$ cat config.mk
export PLATFORM = asap7
export DESIGN_NAME = td4_program_loader_flat
export DESIGN_NICKNAME = d
export VERILOG_FILES = /design/src/rtl/td4_program_loader_pkg.sv /design/src/rtl/td4_program_loader_if.sv /design/src/rtl/td4_program_loader_edge_sync.sv /design/src/rtl/td4_program_loader.sv /design/src/flat_wrapper.sv
export SDC_FILE = /design/constraint.sdc
export NUM_CORES = 1
export LEC_CHECK = 0
export BUFFER_PORTS_ARGS = -buffer_cell BUFx2_ASAP7_75t_R
export CORE_MARGIN = 1
export CORE_UTILIZATION = 50
export CORNER = WC
export DETAILED_ROUTE_END_ITERATION = 8
export PLACE_DENSITY = 0.77
export SLEW_MARGIN = 20
export SYNTH_ARGS = -nofsm -noshare
export SYNTH_HDL_FRONTEND = slang
export SYNTH_SLANG_ARGS = --single-unit
export TNS_END_PERCENT = 30
$ cat constraint.sdc
# times in ps, capacitances in fF
create_clock -name clk -period 410 [get_ports clk]
set_input_delay 41 -clock clk [delete_from_list [all_inputs] [get_ports clk]]
set_output_delay 41 -clock clk [all_outputs]
set_load 1 [all_outputs]
$ cat src/rtl/td4_program_loader_pkg.sv
// Shared definitions for the TD4 program loader / fetch stage.
//   state_e     : loader FSM state encoding (exported on the state port)
//   TD4_*       : default geometry of the program memory
//   *_LSB/_MSB  : opcode and immediate field positions in an instruction word
package td4_pkg;

    typedef enum logic [1:0] {
        ST_IDLE = 2'd0,
        ST_LOAD = 2'd1,
        ST_RUN  = 2'd2,
        ST_STEP = 2'd3
    } state_e;

    localparam int unsigned TD4_PC_W      = 4;
    localparam int unsigned TD4_MEM_DEPTH = 16;
    localparam int unsigned TD4_INSTR_W   = 8;

    localparam int unsigned OPC_LSB = 0;
    localparam int unsigned OPC_MSB = 3;
    localparam int unsigned IMM_LSB = 4;
    localparam int unsigned IMM_MSB = 7;

endpackage

$ cat src/rtl/td4_program_loader_if.sv
// Pin bundle of the TD4 program loader.
//   load_en, run_en        : mode requests (synchronous levels)
//   step_req, wr_strobe    : asynchronous pins, rising edge is the event
//   wr_data                : instruction word to be written while loading
//   pc                     : CPU program counter
//   opcode, immediate      : fetched instruction fields of mem[pc]
//   cpu_ce                 : CPU clock enable pulses
//   wr_addr, mem_full      : load progress
//   state                  : loader FSM state
// Modports: slave = loader side, master = CPU / programming side.
interface td4_program_loader_if #(
    parameter int unsigned PC_W = 4
);
    logic            load_en;
    logic            run_en;
    logic            step_req;
    logic            wr_strobe;
    logic [7:0]      wr_data;
    logic [PC_W-1:0] pc;
    logic [3:0]      opcode;
    logic [3:0]      immediate;
    logic            cpu_ce;
    logic [PC_W-1:0] wr_addr;
    logic            mem_full;
    logic [1:0]      state;

    modport slave (
        input  load_en, run_en, step_req, wr_strobe, wr_data, pc,
        output opcode, immediate, cpu_ce, wr_addr, mem_full, state
    );

    modport master (
        output load_en, run_en, step_req, wr_strobe, wr_data, pc,
        input  opcode, immediate, cpu_ce, wr_addr, mem_full, state
    );
endinterface

$ cat src/rtl/td4_program_loader_edge_sync.sv
// Two-flop synchronizer followed by a registered rising-edge detector.
//   clk, rst_n : clock and asynchronous active-low reset
//   async_in   : asynchronous pin
//   pulse      : one-cycle pulse, high 3 clk after async_in rises
module td4_edge_sync (
    input  logic clk,
    input  logic rst_n,
    input  logic async_in,
    output logic pulse
);
    // [0],[1] form the synchronizer; [2] is the delayed copy for edge detection
    logic [2:0] sync_q;
    logic       pulse_q;

    always_ff @(posedge clk or negedge rst_n) begin
        if (!rst_n) begin
            sync_q  <= 3'b000;
            pulse_q <= 1'b0;
        end else begin
            sync_q  <= {sync_q[1:0], async_in};
            pulse_q <= sync_q[1] & ~sync_q[2];
        end
    end

    assign pulse = pulse_q;
endmodule

$ cat src/rtl/td4_program_loader.sv
// TD4 fetch stage: 16 x 8 program memory filled from pins in LOAD, read
// combinationally at the CPU program counter, plus a clock-enable generator
// gating CPU execution (free run with divider, or single step).
//   clk, rst_n : clock and asynchronous active-low reset
//   bus        : td4_program_loader_if slave (mode requests, write pins,
//                pc in; opcode/immediate, cpu_ce, wr_addr, mem_full, state out)
module td4_program_loader
    import td4_pkg::*;
#(
    parameter int unsigned MEM_DEPTH = 16,
    parameter int unsigned PC_W      = 4,
    parameter int unsigned CE_DIV    = 1
) (
    input  logic                  clk,
    input  logic                  rst_n,
    td4_program_loader_if.slave   bus
);
    localparam logic [7:0]      CE_LAST  = 8'(CE_DIV - 1);
    localparam logic [PC_W-1:0] ADDR_ONE = PC_W'(1);

    logic wr_pulse;
    logic step_pulse;

    td4_edge_sync u_wr_sync (
        .clk      (clk),
        .rst_n    (rst_n),
        .async_in (bus.wr_strobe),
        .pulse    (wr_pulse)
    );

    td4_edge_sync u_step_sync (
        .clk      (clk),
        .rst_n    (rst_n),
        .async_in (bus.step_req),
        .pulse    (step_pulse)
    );

    state_e                 state_q, state_d;
    logic [7:0]             cnt_q, cnt_d;
    logic                   ce_q, ce_d;
    logic [PC_W-1:0]        wr_addr_q, wr_addr_d;
    logic                   mem_full_q, mem_full_d;
    logic                   wr_en;
    logic [TD4_INSTR_W-1:0] mem_q [MEM_DEPTH];
    logic [TD4_INSTR_W-1:0] rd_word;

    // Next-state, divider and clock-enable
    always_comb begin
        state_d = state_q;
        cnt_d   = cnt_q;
        case (state_q)
            ST_IDLE: begin
                if (bus.load_en) begin
                    state_d = ST_LOAD;
                end else if (bus.run_en) begin
                    state_d = ST_RUN;
                    cnt_d   = 8'd0;
                end else if (step_pulse) begin
                    state_d = ST_STEP;
                end
            end
            ST_LOAD: begin
                if (!bus.load_en) begin
                    state_d = ST_IDLE;
                end
            end
            ST_RUN: begin
                if (bus.load_en) begin
                    state_d = ST_LOAD;
                end else if (!bus.run_en) begin
                    state_d = ST_IDLE;
                end else begin
                    cnt_d = (cnt_q == CE_LAST) ? 8'd0 : 8'(cnt_q + 8'd1);
                end
            end
            ST_STEP: begin
                state_d = ST_IDLE;
            end
            default: begin
                state_d = ST_IDLE;
            end
        endcase

        // Registered enable: high in the cycle the new state/count take effect
        ce_d = (state_d == ST_STEP) || ((state_d == ST_RUN) && (cnt_d == CE_LAST));
    end

    // Write pointer and fill flag; any entry into LOAD restarts the fill
    assign wr_en = (state_q == ST_LOAD) && wr_pulse;

    always_comb begin
        wr_addr_d  = wr_addr_q;
        mem_full_d = mem_full_q;
        if ((state_q != ST_LOAD) && (state_d == ST_LOAD)) begin
            wr_addr_d  = '0;
            mem_full_d = 1'b0;
        end else if (wr_en) begin
            wr_addr_d = wr_addr_q + ADDR_ONE;
            if (wr_addr_q == '1) begin
                mem_full_d = 1'b1;
            end
        end
    end

    always_ff @(posedge clk or negedge rst_n) begin
        if (!rst_n) begin
            state_q    <= ST_IDLE;
            cnt_q      <= 8'd0;
            ce_q       <= 1'b0;
            wr_addr_q  <= '0;
            mem_full_q <= 1'b0;
        end else begin
            state_q    <= state_d;
            cnt_q      <= cnt_d;
            ce_q       <= ce_d;
            wr_addr_q  <= wr_addr_d;
            mem_full_q <= mem_full_d;
        end
    end

    always_ff @(posedge clk or negedge rst_n) begin
        if (!rst_n) begin
            for (int i = 0; i < int'(MEM_DEPTH); i++) begin
                mem_q[i] <= '0;
            end
        end else if (wr_en) begin
            mem_q[wr_addr_q] <= bus.wr_data;
        end
    end

    // Zero-latency fetch, live in every state
    assign rd_word       = mem_q[bus.pc];
    assign bus.opcode    = rd_word[OPC_MSB:OPC_LSB];
    assign bus.immediate = rd_word[IMM_MSB:IMM_LSB];
    assign bus.cpu_ce    = ce_q;
    assign bus.wr_addr   = wr_addr_q;
    assign bus.mem_full  = mem_full_q;
    assign bus.state     = state_q;
endmodule

$ cat src/flat_wrapper.sv
// flat-port wrapper written by rule: the top's interface ports become plain ports
module td4_program_loader_flat import td4_pkg::*;
#(
    parameter int unsigned MEM_DEPTH = 16,
    parameter int unsigned PC_W      = 4,
    parameter int unsigned CE_DIV    = 1
)
  (clk, rst_n, bus_load_en, bus_run_en, bus_step_req, bus_wr_strobe, bus_wr_data, bus_pc, bus_opcode, bus_immediate, bus_cpu_ce, bus_wr_addr, bus_mem_full, bus_state);
  td4_program_loader_if #(.PC_W(PC_W)) bus_i ();
  input  logic clk;
  input  logic rst_n;
  input wire logic [$bits(bus_i.load_en)-1:0] bus_load_en;
  input wire logic [$bits(bus_i.run_en)-1:0] bus_run_en;
  input wire logic [$bits(bus_i.step_req)-1:0] bus_step_req;
  input wire logic [$bits(bus_i.wr_strobe)-1:0] bus_wr_strobe;
  input wire logic [$bits(bus_i.wr_data)-1:0] bus_wr_data;
  input wire logic [$bits(bus_i.pc)-1:0] bus_pc;
  output wire logic [$bits(bus_i.opcode)-1:0] bus_opcode;
  output wire logic [$bits(bus_i.immediate)-1:0] bus_immediate;
  output wire logic [$bits(bus_i.cpu_ce)-1:0] bus_cpu_ce;
  output wire logic [$bits(bus_i.wr_addr)-1:0] bus_wr_addr;
  output wire logic [$bits(bus_i.mem_full)-1:0] bus_mem_full;
  output wire logic [$bits(bus_i.state)-1:0] bus_state;
  assign bus_i.load_en = bus_load_en;
  assign bus_i.run_en = bus_run_en;
  assign bus_i.step_req = bus_step_req;
  assign bus_i.wr_strobe = bus_wr_strobe;
  assign bus_i.wr_data = bus_wr_data;
  assign bus_i.pc = bus_pc;
  assign bus_opcode = bus_i.opcode;
  assign bus_immediate = bus_i.immediate;
  assign bus_cpu_ce = bus_i.cpu_ce;
  assign bus_wr_addr = bus_i.wr_addr;
  assign bus_mem_full = bus_i.mem_full;
  assign bus_state = bus_i.state;
  td4_program_loader #(.MEM_DEPTH(MEM_DEPTH), .PC_W(PC_W), .CE_DIV(CE_DIV)) u_core (.clk(clk), .rst_n(rst_n), .bus(bus_i));
endmodule
# [Yosys cells after proc, flatten, opt, wreduce, memory -nomap -nowiden]
# Index checks and enable logic that the tools add are counted.
[totals] register_bits=152 out_inout_bits=16 inputBits=18 word_cells=79
[classes] bitwise_logic=6 n_reduce_logical=11 mux=24 order_cmp=3 add_sub_neg=2 eq_ne=8
[op_table] operator="$bwmux W128" count=1
[op_table] operator="$mux W8" count=8
[op_table] operator="$bmux W8 S4" count=1
[op_table] operator="$demux W8 S4" count=1
[op_table] operator="$logic_not A8 Y1" count=2
[op_table] operator="$pmux W8 S2" count=1
[op_table] operator="$mux W2" count=6
[op_table] operator="$ge A5 B5 Y1 const B" count=2
[op_table] operator="$not A4 Y5" count=2
[op_table] operator="$add A8 B1 Y8 const B" count=1
[op_table] operator="$eq A2 B2 Y1 const B" count=4
[op_table] operator="$mux W4" count=2
[op_table] operator="$pmux W2 S4" count=1
[op_table] operator="$lt A5 B1 Y1 const B" count=1
[op_table] operator="$add A4 B1 Y4 const B" count=1
[op_table] operator="$eq A2 B1 Y1 const B" count=2
[op_table] operator="$eq A4 B4 Y1 const B" count=1
[op_table] operator="$logic_and A1 B1 Y1" count=4
[op_table] operator="$reduce_bool A2 Y1" count=2
[op_table] operator="$mux W1" count=3
[op_table] operator="$and A1 B1 Y1" count=2
[op_table] operator="$logic_not A2 Y1" count=1
[op_table] operator="$ne A2 B1 Y1 const B" count=1
[op_table] operator="$not A1 Y1" count=2
[op_table] operator="other kinds (2)" count=2

# [Depth between registers and ports, before layout]
# Gate-level depths: netlist of run 1.
[logic_depth] depth_word=8 mapped_depth=8 ltp_nobuf=6

# [Cells and area by module]
# Synthesis of run 1 repeated with hierarchy kept, for this count alone.
[unflattened] cells_unflattened=860 hier_area_um2=118.900
[modules_own_cells] mod="td4_program_loader" n_inst=1 cells_each=842 seq_area_each_um2=54.588 area_per_inst_um2=115.138
[modules_own_cells] mod="td4_edge_sync" n_inst=2 cells_each=9 seq_area_each_um2=1.516 area_per_inst_um2=1.881

# [Worst setup path after synthesis of run 1]
# No wires, ideal clock.
[synth_path] path_type="flip-flop to flip-flop" start="reg u_core.state_q[0] (netlist: u_core.bus.state[0])" end="reg u_core.mem_q[69] (netlist name)" required_time_ps=375.9 stages_incl_launch_ff=9 setup_slack_ps=-58.1 arrival_ps=434.0 period_less_slack_ps=468.1 setup_ps=34.1 n_path_buf=3 cell_sequence="DFFASRHQNx1 -> BUFx6f -> OR3x1 -> OR3x2 -> OR3x1 -> BUFx6f -> BUFx12f -> NAND2x1 -> OA21x2"
[synth_between] elab_chain_len=2
[synth_lines] item="start: declaration" line="td4_program_loader.sv:38" source="state_e state_q, state_d;"
[synth_lines] item="start signal: assignment" line="td4_program_loader.sv:113" source="state_q <= state_d;"
[synth_lines] item="$eq A2 B1 Y1" line="td4_program_loader.sv:89" source="assign wr_en = (state_q == ST_LOAD) && wr_pulse;"
[synth_lines] item="$logic_and A1 B1 Y1" line="td4_program_loader.sv:89"
[synth_lines] item="end signal: indexed assignment" line="td4_program_loader.sv:127" source="mem_q[wr_addr_q] <= bus.wr_data;"
[synth_lines] item="end: declaration" line="td4_program_loader.sv:44" source="logic [TD4_INSTR_W-1:0] mem_q [MEM_DEPTH];"
# No other way between the ends.
# A chain may end at the register's enable or synchronous reset.

# [Worst setup path after layout of run 1]
[layout_path] start="reg u_core.mem_q[55] (netlist name)" end="out bus_immediate[3]"
[layout_between] elab_chain_len=3
[layout_lines] item="$bmux W8 S4" line="td4_program_loader.sv:132" source="assign rd_word = mem_q[bus.pc];"
[layout_lines] item="$mux W8 (not written as such) (2 in a row)" line="td4_program_loader.sv:132"
[layout_lines] item="end: declaration" line="flat_wrapper.sv:19" source="output wire logic [$bits(bus_i.immediate)-1:0] bus_immediate;"
# No other way between the ends. The select of a mux whose other input is x is not followed.

==> results.md, run 1 <==
* type of element capturing the critical path: output pin
* number of synthesis warnings: 1
* Final Wtd Congestion: 0.595
* setup repair after global routing missed its margin: yes
* power per unit of standard cell area: 5720 nW/um2
* sequential-to-total area share from yosys stat: 48.6%
* starting density of the core: 51.1%
* H-tree level count: 4
* cell at the root of the clock tree: BUFx4
* core area: 232 um2
* setup violators final: 115
* most used flip-flop cell after synthesis: DFFASRHQNx1
* # DRC: 0
* number of global-route vias before repair: 7842
* Startpoint Class: flop
* synthesized flop and latch total: 152
* filler instances: 1120
* top fanout value on the critical path: 2
* cts bufs inserted: 17
* worst min-delay path category: input port to flop
* worst setup margin: -67.5 ps
* Final #Nets: 1154
* final wirelength: 2.67 mm
* cell with the most instances after synthesis: DFFASRHQNx1
* ANT cells: 0
* floorplan die height: 17.4 um
* M2 wire length: 904 um
* result of the run: complete, but fails checks
* fraction of final layout cells with drive strength greater than 1: 37.2%
* register cell area after layout: 57.6 um2
* ports placed on the boundary: 34
* die outline width: 17.4 um
* Critical Path AT: 437 ps
* Sink Count: 152
* Clock Latency Late Sink: 125 ps
* Post-synth ARST share: 100%
* area added between synthesis and finish: 24.3%
* proportion of netlist area held by the largest area contributor: 48.6%
* Max Fclk: 2090 MHz
* time the worst path needs with I/O delays and setup: 478 ps
* mapped cell area: 119 um2
* Post-Synthesis Mean Instance Area: 0.142 um2
* M3 routed WL: 1.35 mm
* Port Buffer Count: 33
* Post-Place Cell Area: 131 um2
* TritonCTS clock tree: built
* pin count of the biggest net entering global routing: 54
* summed area of non-filler cells in the final layout: 147 um2
* Longest Clk Path Bufs: 2
* area taken by multi-input logic gates: 53.3 um2
* synthesized instance count: 835
* number of distinct library cell variants in the gate-level netlist after synthesis: 36
* largest clock skew in the final design: 8.05 ps
* number of cell rows: 56
* critical path start-end classification: flop to output pin
* fin crit share: 116%
* DPL Wire Length: 1.66 mm
* starting DRC count in detailed routing: 242
* post-detailed-route via-to-cell ratio: 7.04
* wire length of the first global-routing pass: 4.11 mm
* data required time of the worst path: 369 ps
* Layout Utilization: 63.5%
* number of antenna-violating nets in the routed design: 0
* top cells by area in the synthesized netlist: DFFASRHQNx1, NAND2x1, OA21x2, AO21x1, OA211x2
* violated checks: setup timing
* Pleak: 1750 nW
* Peak supply drop: 2.60 mV
* cell types with the highest counts after synthesis: DFFASRHQNx1, NAND2x1, AO21x1
* overall global routing resource usage: 10.7%
* total overflow reported by the global router: 0
* detailed-routing iteration count for the pre-antenna-repair pass: 4
* max-cap violation count: 0
* Slew @ Worst Pin: 196 ps
* M4 Routed Length: 376 um
* post-synth top area cell: DFFASRHQNx1
* Post-Route Hold Slack: 15.1 ps
* count of pins over their slew limit: 0
* routed length per placed instance: 2.11 um
* floorplan die area: 303 um2
* vias after detailed routing: 8873
* CTS clock-pin slew for the worst setup and hold paths: 26 ps
* final hold vios: 0
* Max transition margin: 38.8%
-- metrics by stage --
stage / setup WS [ps] / std cells / TNS (ps) / total power [W]
floorplan: -55.0 / 986 / -2127 / 0.000456
global placement: -26.5 / 1129 / -1645 / 0.000494
detailed placement: -30.4 / 1129 / -1943 / 0.000496
CTS: -70.1 / 1238 / -2450 / 0.000831
global route: -78.5 / 1261 / -4603 / 0.000867
finish: -67.5 / 1261 / -3467 / 0.000842
-- power by group --
part           internal [W]  leakage [nW]  switching (W)  total, W
Sequential         0.000279           292      0.0000271  0.000307
Clock              0.000167           102       0.000150  0.000318
Combinational      0.000111          1350       0.000106  0.000218
Total              0.000557          1750       0.000283  0.000842
-- registers in the layout (all words and copies together) (netlist names) --
name                       count
u_core.u_wr_sync.sync_q        3
u_core.u_step_sync.pulse       1
u_core.cnt_q                   8
u_core.mem_q                 128
u_core.u_step_sync.sync_q      3
u_core.u_wr_sync.pulse         1
u_core.bus.state               2
u_core.bus.wr_addr             4
u_core.bus.cpu_ce              1
u_core.bus.mem_full            1
-- cell type report --
| cell class | instances | area share (%) |
|---|---|---|
| clock inverter | 13 | 1.08 |
| tap | 112 | 2.22 |
| tie | 152 | 4.51 |
| clock buffer | 19 | 2.56 |
| multi-input combinational | 534 | 36.2 |
| timing repair buffer | 196 | 11.7 |
| inverter | 83 | 2.57 |
| sequential | 152 | 39.1 |
-- final timing paths --
kind	to	startpoint	cells after the start	slack, ps
max	bus_immediate[3]	u_core.mem_q[55]	6	-68
min	u_core.mem_q[40]	bus_wr_data[0]	3	15
max reg2reg	u_core.mem_q[0]	u_core.bus.state[1]	7	-46
min reg2reg	u_core.u_wr_sync.sync_q[1]	u_core.u_wr_sync.sync_q[0]	1	68
max in group asynchronous	u_core.u_wr_sync.pulse	rst_n	5	304
min in group asynchronous	u_core.mem_q[31]	rst_n	5	22
-- kinds of logic (layout without fill, tap and decap cells) --
logic type	Yosys count	count (layout)	synth area share (%)
flip-flops	152	152	48.6
XOR/XNOR	1	1	0.135
buffers and inverters	150	311	8.56
other	1	152	0.0369
AND/OR/NAND/NOR	284	286	21.5
AO/OA/AOI/OAI	247	247	21.2
-- critical path: stages (launching register included) --
cell and delay [ps]:
DFFASRHQNx1 97, NAND2x1 17, OA211x2 55, OR3x1 47
AND3x1 31, AO21x1 35, BUFx3 28
-- metal layers --
metal | vias to the layer above | part of all wire [%] | track usage [%]
M4 | 42 | 14 | 2.56
M3 | 747 | 51 | 21.7
M1 | 3222 | - | -
M7 | - | 0 | 0
M2 | 4862 | 34 | 26.1
M6 | 0 | 0 | 0
M5 | 0 | 1.3 | 1.85
-- cell usage in the layout, fill, tap and decap left out, drive strengths merged --
cell type,synthesis,routed
OR5,2,2
AND3,26,26
AO32,1,1
NOR2,61,63
OR2,14,14
AND2,4,4
OAI22,1,1
TIEHI,1,152
AO22,2,2
NAND2,131,131
OR4,8,8
AND5,2,2
XNOR2,1,1
OA21,78,78
AOI22,1,1
BUF,67,215
AND4,4,4
AOI21,1,1
AO21,90,90
INV,83,95
CKINVDC,0,1
OR3,32,32
OAI21,15,15
OA211,58,58
DFFASRHQN,152,152
-- repair_timing --
item,4_1_cts,5_1_grt
gates resized for setup,42,36
setup buffers,48,20
hold endpoints to repair,212,5
pin swaps,54,38
hold buffers,24,1
endpoints found under the setup margin,128,141
gates cloned,5,2
Power figures use the tool's default switching activity.
==> run 2: changes to the inputs <==
--- a/config.mk
+++ b/config.mk
@@ -7,12 +7,13 @@
 export LEC_CHECK = 0
 export BUFFER_PORTS_ARGS = -buffer_cell BUFx2_ASAP7_75t_R
 export CORE_MARGIN = 1
-export CORE_UTILIZATION = 50
+export CORE_UTILIZATION = 56
 export CORNER = WC
 export DETAILED_ROUTE_END_ITERATION = 8
-export PLACE_DENSITY = 0.77
+export HOLD_SLACK_MARGIN = 15.0
+export PLACE_DENSITY = 0.84
 export SLEW_MARGIN = 20
 export SYNTH_ARGS = -nofsm -noshare
 export SYNTH_HDL_FRONTEND = slang
 export SYNTH_SLANG_ARGS = --single-unit
-export TNS_END_PERCENT = 30
+export TNS_END_PERCENT = 1
==> results.md, run 2 (synthesis gave the netlist of run 1 again) <==
* CTS clock-pin slew for the worst setup and hold paths: 23 ps, -3 ps
* Layout Utilization: 68.1%, +4.6 points
* DPL Wire Length: 1.65 mm, -0.65%
* ANT cells: 0, unchanged
* total overflow reported by the global router: 0, unchanged
* number of antenna-violating nets in the routed design: 0, unchanged
* routed length per placed instance: 2.07 um, -1.9%
* number of global-route vias before repair: 7867, +0.32%
* fin crit share: 118%, +1.3 points
* Max transition margin: 38.1%, -0.68 points
* power per unit of standard cell area: 5830 nW/um2, +2.0%
* time the worst path needs with I/O delays and setup: 483 ps, +5.27 ps
* wire length of the first global-routing pass: 3.95 mm, -4.0%
* Post-Place Cell Area: 131 um2, -0.22%
* cell at the root of the clock tree: BUFx4
* fraction of final layout cells with drive strength greater than 1: 32.4%, -4.8 points
* H-tree level count: 4, unchanged
* Longest Clk Path Bufs: 2, unchanged
* M2 wire length: 804 um, -11%
* data required time of the worst path: 369 ps, about the same
* worst setup margin: -72.8 ps, -5.27 ps
* # DRC: 0, unchanged
* Port Buffer Count: 33, unchanged
* largest clock skew in the final design: 7.06 ps, -0.988 ps
* ports placed on the boundary: 34, unchanged
* Final #Nets: 1117, -3.2%
* M4 Routed Length: 379 um, +0.80%
* floorplan die height: 16.5 um, -4.9%
* register-to-register setup slack: -47 ps, about the same
* setup repair after global routing missed its margin: yes
* Final Wtd Congestion: 0.578, -2.9%
* cts bufs inserted: 17, unchanged
* die outline width: 16.5 um, -4.9%
* most frequent cells in the layout: DFFASRHQNx1, TIEHIx1, NAND2x1
* post-detailed-route via-to-cell ratio: 7.07, +0.53%
* global routing M4 resource utilization: 3.02%, +0.47 points
* Slew @ Worst Pin: 198 ps, +2.16 ps
* final hold vios: 0, unchanged
* area added between synthesis and finish: 19.0%
* TritonCTS clock tree: built
* vias after detailed routing: 8609, -3.0%
* violated checks: setup timing
* summed area of non-filler cells in the final layout: 141 um2, -4.2%
* critical path start-end classification: flop to output pin
* Top reg by flops: u_core.mem_q
* final wirelength: 2.52 mm, -5.3%
* Startpoint Class: flop
* Critical Path AT: 442 ps, +5 ps
* power consumption: 0.000823 W, -2.3%
* M3 routed WL: 1.30 mm, -3.3%
* Max Fclk: 2070 MHz, -1.1%
* Clock Latency Late Sink: 125 ps, about the same
* floorplan die area: 274 um2, -9.5%
* Top Usage Layer GRT: M2
* setup violators final: 113, -1.7%
* M2 GRT Util: 26.0%, -0.10 points
* detailed-routing iteration count for the pre-antenna-repair pass: 4, unchanged
* count of pins over their slew limit: 0, unchanged
* number of cell rows: 53, -5.4%
* overall global routing resource usage: 11.1%, +0.44 points
* pin count of the biggest net entering global routing: 53, -1.9%
* flip-flop count of the largest register, all copies and words added: 128, unchanged
* top fanout value on the critical path: 2, unchanged
* worst min-delay path category: input port to flop
* starting density of the core: 57.2%, +6.1 points
* max-cap violation count: 0, unchanged
* M3 routing resource usage after global routing: 23.1%, +1.5 points
* Sink Count: 152, unchanged
* Post-Route Hold Slack: 19.2 ps, +4.12 ps
* starting DRC count in detailed routing: 227, -6.2%
* core area: 207 um2, -11%
* result of the run: complete, but fails checks
* type of element capturing the critical path: output pin
* Peak supply drop: 2.50 mV, -3.9%
* Pleak: 1590 nW, -9.0%
## run 2: changes by cell type in the layout (fill, tap and decap cells not counted), sizes merged
cell,delta
BUF,-29
CKINVDC,-1
INV,-6
NOR2,-2
## run 2: final timing paths
kind,startpoint,cells past startpoint,endpoint
min,bus_wr_data[2],3,u_core.mem_q[42]
max reg2reg,u_core.bus.state[1],7,u_core.mem_q[6]
max in group asynchronous,rst_n,5,u_core.mem_q[2]
max,u_core.mem_q[48],6,bus_opcode[0]
min in group asynchronous,rst_n,5,u_core.mem_q[109]
min reg2reg,u_core.u_step_sync.sync_q[1],1,u_core.u_step_sync.sync_q[2]
## run 2: layout make-up
type,instances,area (um2)
tap,106,3.09
multi-input combinational,532,51.2
sequential,152,57.6
clock inverter,6,0.452
tie,152,6.65
inverter,83,3.76
clock buffer,25,4.52
fill,1016,66.0
timing repair buffer,161,13.8
## run 2: worst max-delay path, stage by stage (launching register included)
cell and delay (ps):
DFFASRHQNx1 95, NAND2x1 19, OA211x2 62, OR3x1 47, AND3x1 30, AO21x1 36, BUFx3 28
## run 2: metal layers
metal / share of wire [%] / vias to the layer above
M1: - / 3145
M2: 32 / 4739
M3: 52 / 688
M4: 15 / 37
M5: 1.4 / 0
M6: 0 / 0
M7: 0 / -
## run 2: power breakdown
part           switching (W)  internal [W]
combinational       0.000103      0.000105
sequential         0.0000260      0.000280
clock               0.000127      0.000180
total               0.000257      0.000565
## run 2: metrics by stage
step	std cells	setup TNS [ps]	setup WS [ps]
6_report	1217	-2404	-72.8
4_1_cts	1203	-2189	-70.7
3_5_place_dp	1125	-1725	-31.4
5_1_grt	1217	-3559	-85.3
2_1_floorplan	986	-2813	-55.4
3_3_place_gp	1125	-1327	-26.8
## run 2: repair_timing
item | CTS | global route
hold buffers | 25 | 6
setup buffers | 22 | 8
endpoints found under the setup margin | 130 | 142
hold endpoints to repair | 203 | 14
pin swaps | 28 | 17
==> run 3: changes to the inputs <==
--- a/config.mk
+++ b/config.mk
@@ -15,5 +15,7 @@
 export SLEW_MARGIN = 20
 export SYNTH_ARGS = -nofsm -noshare
 export SYNTH_HDL_FRONTEND = slang
+export SYNTH_HIERARCHICAL = 1
+export SYNTH_MINIMUM_KEEP_SIZE = 0
 export SYNTH_SLANG_ARGS = --single-unit
 export TNS_END_PERCENT = 1
==> results.md, run 3 <==
* result of the run: complete, but fails checks
* violated checks: setup timing
* ANT cells: 0, unchanged
* max-cap violation count: 0, unchanged
* Post-Synthesis Mean Instance Area: 0.138 um2, -2.6%
* Clock Latency Late Sink: 124 ps, about the same
* pin count of the biggest net entering global routing: 68, +28%
* number of cell rows: 53, unchanged
* synthesized instance count: 860, +3.0%
* routed length per placed instance: 2.11 um, +1.7%
* Final Wtd Congestion: 0.577, -0.26%
* CP delay by family, top: simple AND/OR/NAND/NOR gates
* setup repair after global routing missed its margin: yes
* Peak supply drop: 2.96 mV, +18%
* number of synthesis warnings: 35, +34
* top fanout value on the critical path: 2, unchanged
* final wirelength: 2.58 mm, +2.3%
* setup violators final: 8, -93%
* power share of the sequential group: 36.8%, -0.4 points
* Startpoint Class: flop
* Final #Nets: 1124, +0.63%
* data required time of the worst path: 369 ps, about the same
* post-detailed-route via-to-cell ratio: 7.26, +2.6%
* M3 routing resource usage after global routing: 23.2%, +0.086 points
* cell with the most instances after synthesis: DFFASRHQNx1
* Max Fclk: 2080 MHz, +0.63%
* total overflow reported by the global router: 0, unchanged
* TritonCTS clock tree: built
* Critical Path Slowest Stage Cell: DFFASRHQNx1
* sequential-to-total area share from yosys stat: 48.5%, -0.15 points
* starting DRC count in detailed routing: 236, +4.0%
* combined buffer and inverter count along the critical path: 1, unchanged
* time the worst path needs with I/O delays and setup: 480 ps, -3.01 ps
* Pleak: 1540 nW, -3.4%
* worst setup margin: -69.8 ps, +3.01 ps
* fraction of final layout cells with drive strength greater than 1: 29.0%, -3.4 points
* M2 GRT Util: 27.0%, +1.0 points
* # DRC: 0, unchanged
* Post-synth ARST share: 100%, unchanged
* power per unit of standard cell area: 5760 nW/um2, -1.2%
* most used flip-flop cell after synthesis: DFFASRHQNx1
* cell at the root of the clock tree: BUFx4
* synthesized flop and latch total: 152, unchanged
* flip-flop count of the largest register, all copies and words added: 128, unchanged
* setup_tns: -537 ps, +1867 ps
* switch share: 32.7%, +1.5 points
* CTS clock-pin slew for the worst setup and hold paths: 24 ps, +2 ps
* Sink Count: 152, unchanged
* number of distinct library cell variants in the gate-level netlist after synthesis: 35, -2.8%
* most frequent cells in the layout: DFFASRHQNx1, TIEHIx1, AO21x1
* type of element capturing the critical path: output pin
* floorplan die area: 275 um2, +0.28%
* Max transition margin: 44.4%, +6.3 points
* fin crit share: 117%, -0.73 points
* core area: 208 um2, +0.37%
* die outline width: 16.6 um, +0.14%
* critical path, cell by cell: NAND2x1 -> OA211x2 -> OR3x1 -> AND3x1 -> AO21x1 -> BUFx3
* Top reg by flops: u_core/mem_q
* final hold vios: 0, unchanged
* net switching power figure: 0.000266 W, +3.5%
* placement-stage worst setup slack: 2.11 ps, +33.5 ps
* wire length of the first global-routing pass: 4.03 mm, +2.1%
* top cells by area in the synthesized netlist: DFFASRHQNx1, AO21x1, NAND2x1, OA211x2, OA21x2
* instance count on the critical path: 6, unchanged
* count of pins over their slew limit: 0, unchanged
* Post-Route Hold Slack: 19.9 ps, +0.697 ps
* global routing M4 resource utilization: 2.76%, -0.27 points
* worst min-delay path category: input port to async pin
* vias after detailed routing: 8884, +3.2%
* depth of the worst register-to-register path: 5, -2
* Slew @ Worst Pin: 178 ps, -20.1 ps
* Top Usage Layer GRT: M2
* final non-filler cell total: 1224, +0.58%
* part of the total power dissipated in combinational logic: 26.2%, +0.7 points
* critical path start-end classification: flop to output pin
* H-tree level count: 4, unchanged
* stage delay of the slowest cell on the critical path: 93 ps, -2 ps
* Longest Clk Path Bufs: 2, unchanged
* post-synth top area cell: DFFASRHQNx1
* DPL Wire Length: 1.71 mm, +3.7%
* ports placed on the boundary: 34, unchanged
* cts bufs inserted: 17, unchanged
* internal power: 0.000545 W, -3.4%
* Layout Utilization: 67.9%, -0.27 points
* detailed-routing iteration count for the pre-antenna-repair pass: 4, unchanged
* Critical Path AT: 439 ps, -3 ps
* number of antenna-violating nets in the routed design: 0, unchanged
* proportion of netlist area held by the largest area contributor: 48.5%, -0.15 points
* area added between synthesis and finish: 18.6%
* floorplan die height: 16.6 um, +0.14%
* share of power burned in the clock network: 36.9%, -0.4 points
* largest clock skew in the final design: 7.89 ps, +0.830 ps
* starting density of the core: 57.2%, about the same
* number of global-route vias before repair: 7835, -0.41%
* placed cell count: 1138, +1.2%
* overall global routing resource usage: 11.3%, +0.25 points
* mapped cell area: 119 um2, +0.31%
* cell types with the highest counts after synthesis: DFFASRHQNx1, AO21x1, NAND2x1
* Port Buffer Count: 33, unchanged
[run 3: cell types whose count changed after synthesis, sizes merged, moves of 12 or more]
cell and change:
AO21 +37, AND3 +24, NAND2 -22, OA21 -20, OR2 -14, INV +12
[run 3: per-stage QoR]
stage,power [W],instance area (um2)
6_report,0.000813,141
2_1_floorplan,0.000452,125
3_5_place_dp,0.000494,131
3_3_place_gp,0.000491,131
5_1_grt,0.000834,141
4_1_cts,0.000806,140
[run 3: area by class of cell]
class	instances	area, um2
fill	1000	66.8
sequential	152	57.6
multi-input combinational	537	51.5
timing repair buffer	151	13.1
tie	152	6.65
inverter	95	4.32
clock buffer	21	3.97
tap	106	3.09
clock inverter	10	0.860
[run 3: routing by layer]
metal	vias to the layer above	wire, um
M3	741	1320
M2	4888	867
M5	0	51
M6	0	0
M1	3216	-
M4	39	345
M7	-	0
[run 3: path summary, 6_finish.rpt]
path	startpoint	to	slack, ps
min in group clk	bus_run_en	u_core/cnt_q[3]	21
max in group asynchronous	rst_n	u_core/mem_q[78]	303
setup reg to reg	u_core/u_wr_sync/pulse	u_core/mem_q[73]	5
hold / removal	rst_n	u_core/mem_q[87]	20
setup / recovery	u_core/mem_q[115]	bus_opcode[3]	-70
hold reg to reg	u_core/u_wr_sync/sync_q[0]	u_core/u_wr_sync/sync_q[1]	68
[run 3: cells by family (layout without fill, tap and decap cells)]
| family | after synthesis | count (layout) | synth area share, % |
|---|---|---|---|
| AOI/OAI and AO/OA | 260 | 260 | 21.9 |
| and+or+nand+nor | 275 | 275 | 20.8 |
| DFF | 152 | 152 | 48.5 |
| buffers and inverters | 168 | 277 | 8.50 |
| other | 3 | 152 | 0.110 |
| xor gates and xnor gates | 2 | 2 | 0.270 |
[run 3: power by group through the flow]
stage	clock network (W)	logic, W	registers, W
after floorplan	0	0.000149	0.000303
after global placement	0	0.000184	0.000307
after detailed placement	0	0.000187	0.000307
after CTS	0.000299	0.000207	0.000300
after global routing	0.000310	0.000223	0.000302
final	0.000300	0.000213	0.000299
[run 3: what timing repair did]
action,CTS,global route
setup buffers,22,6
hold buffers,25,2
endpoints found under the setup margin,22,83
hold endpoints to repair,203,2
pin swaps,26,28
[run 3: worst register-to-register path, delay by kind of cell, from the launching register on]
family | cells | stage delay, ps
and+or+nand+nor | 2 | 164
DFF | 1 | 91
buffers and inverters | 2 | 63
AOI/OAI and AO/OA | 1 | 54
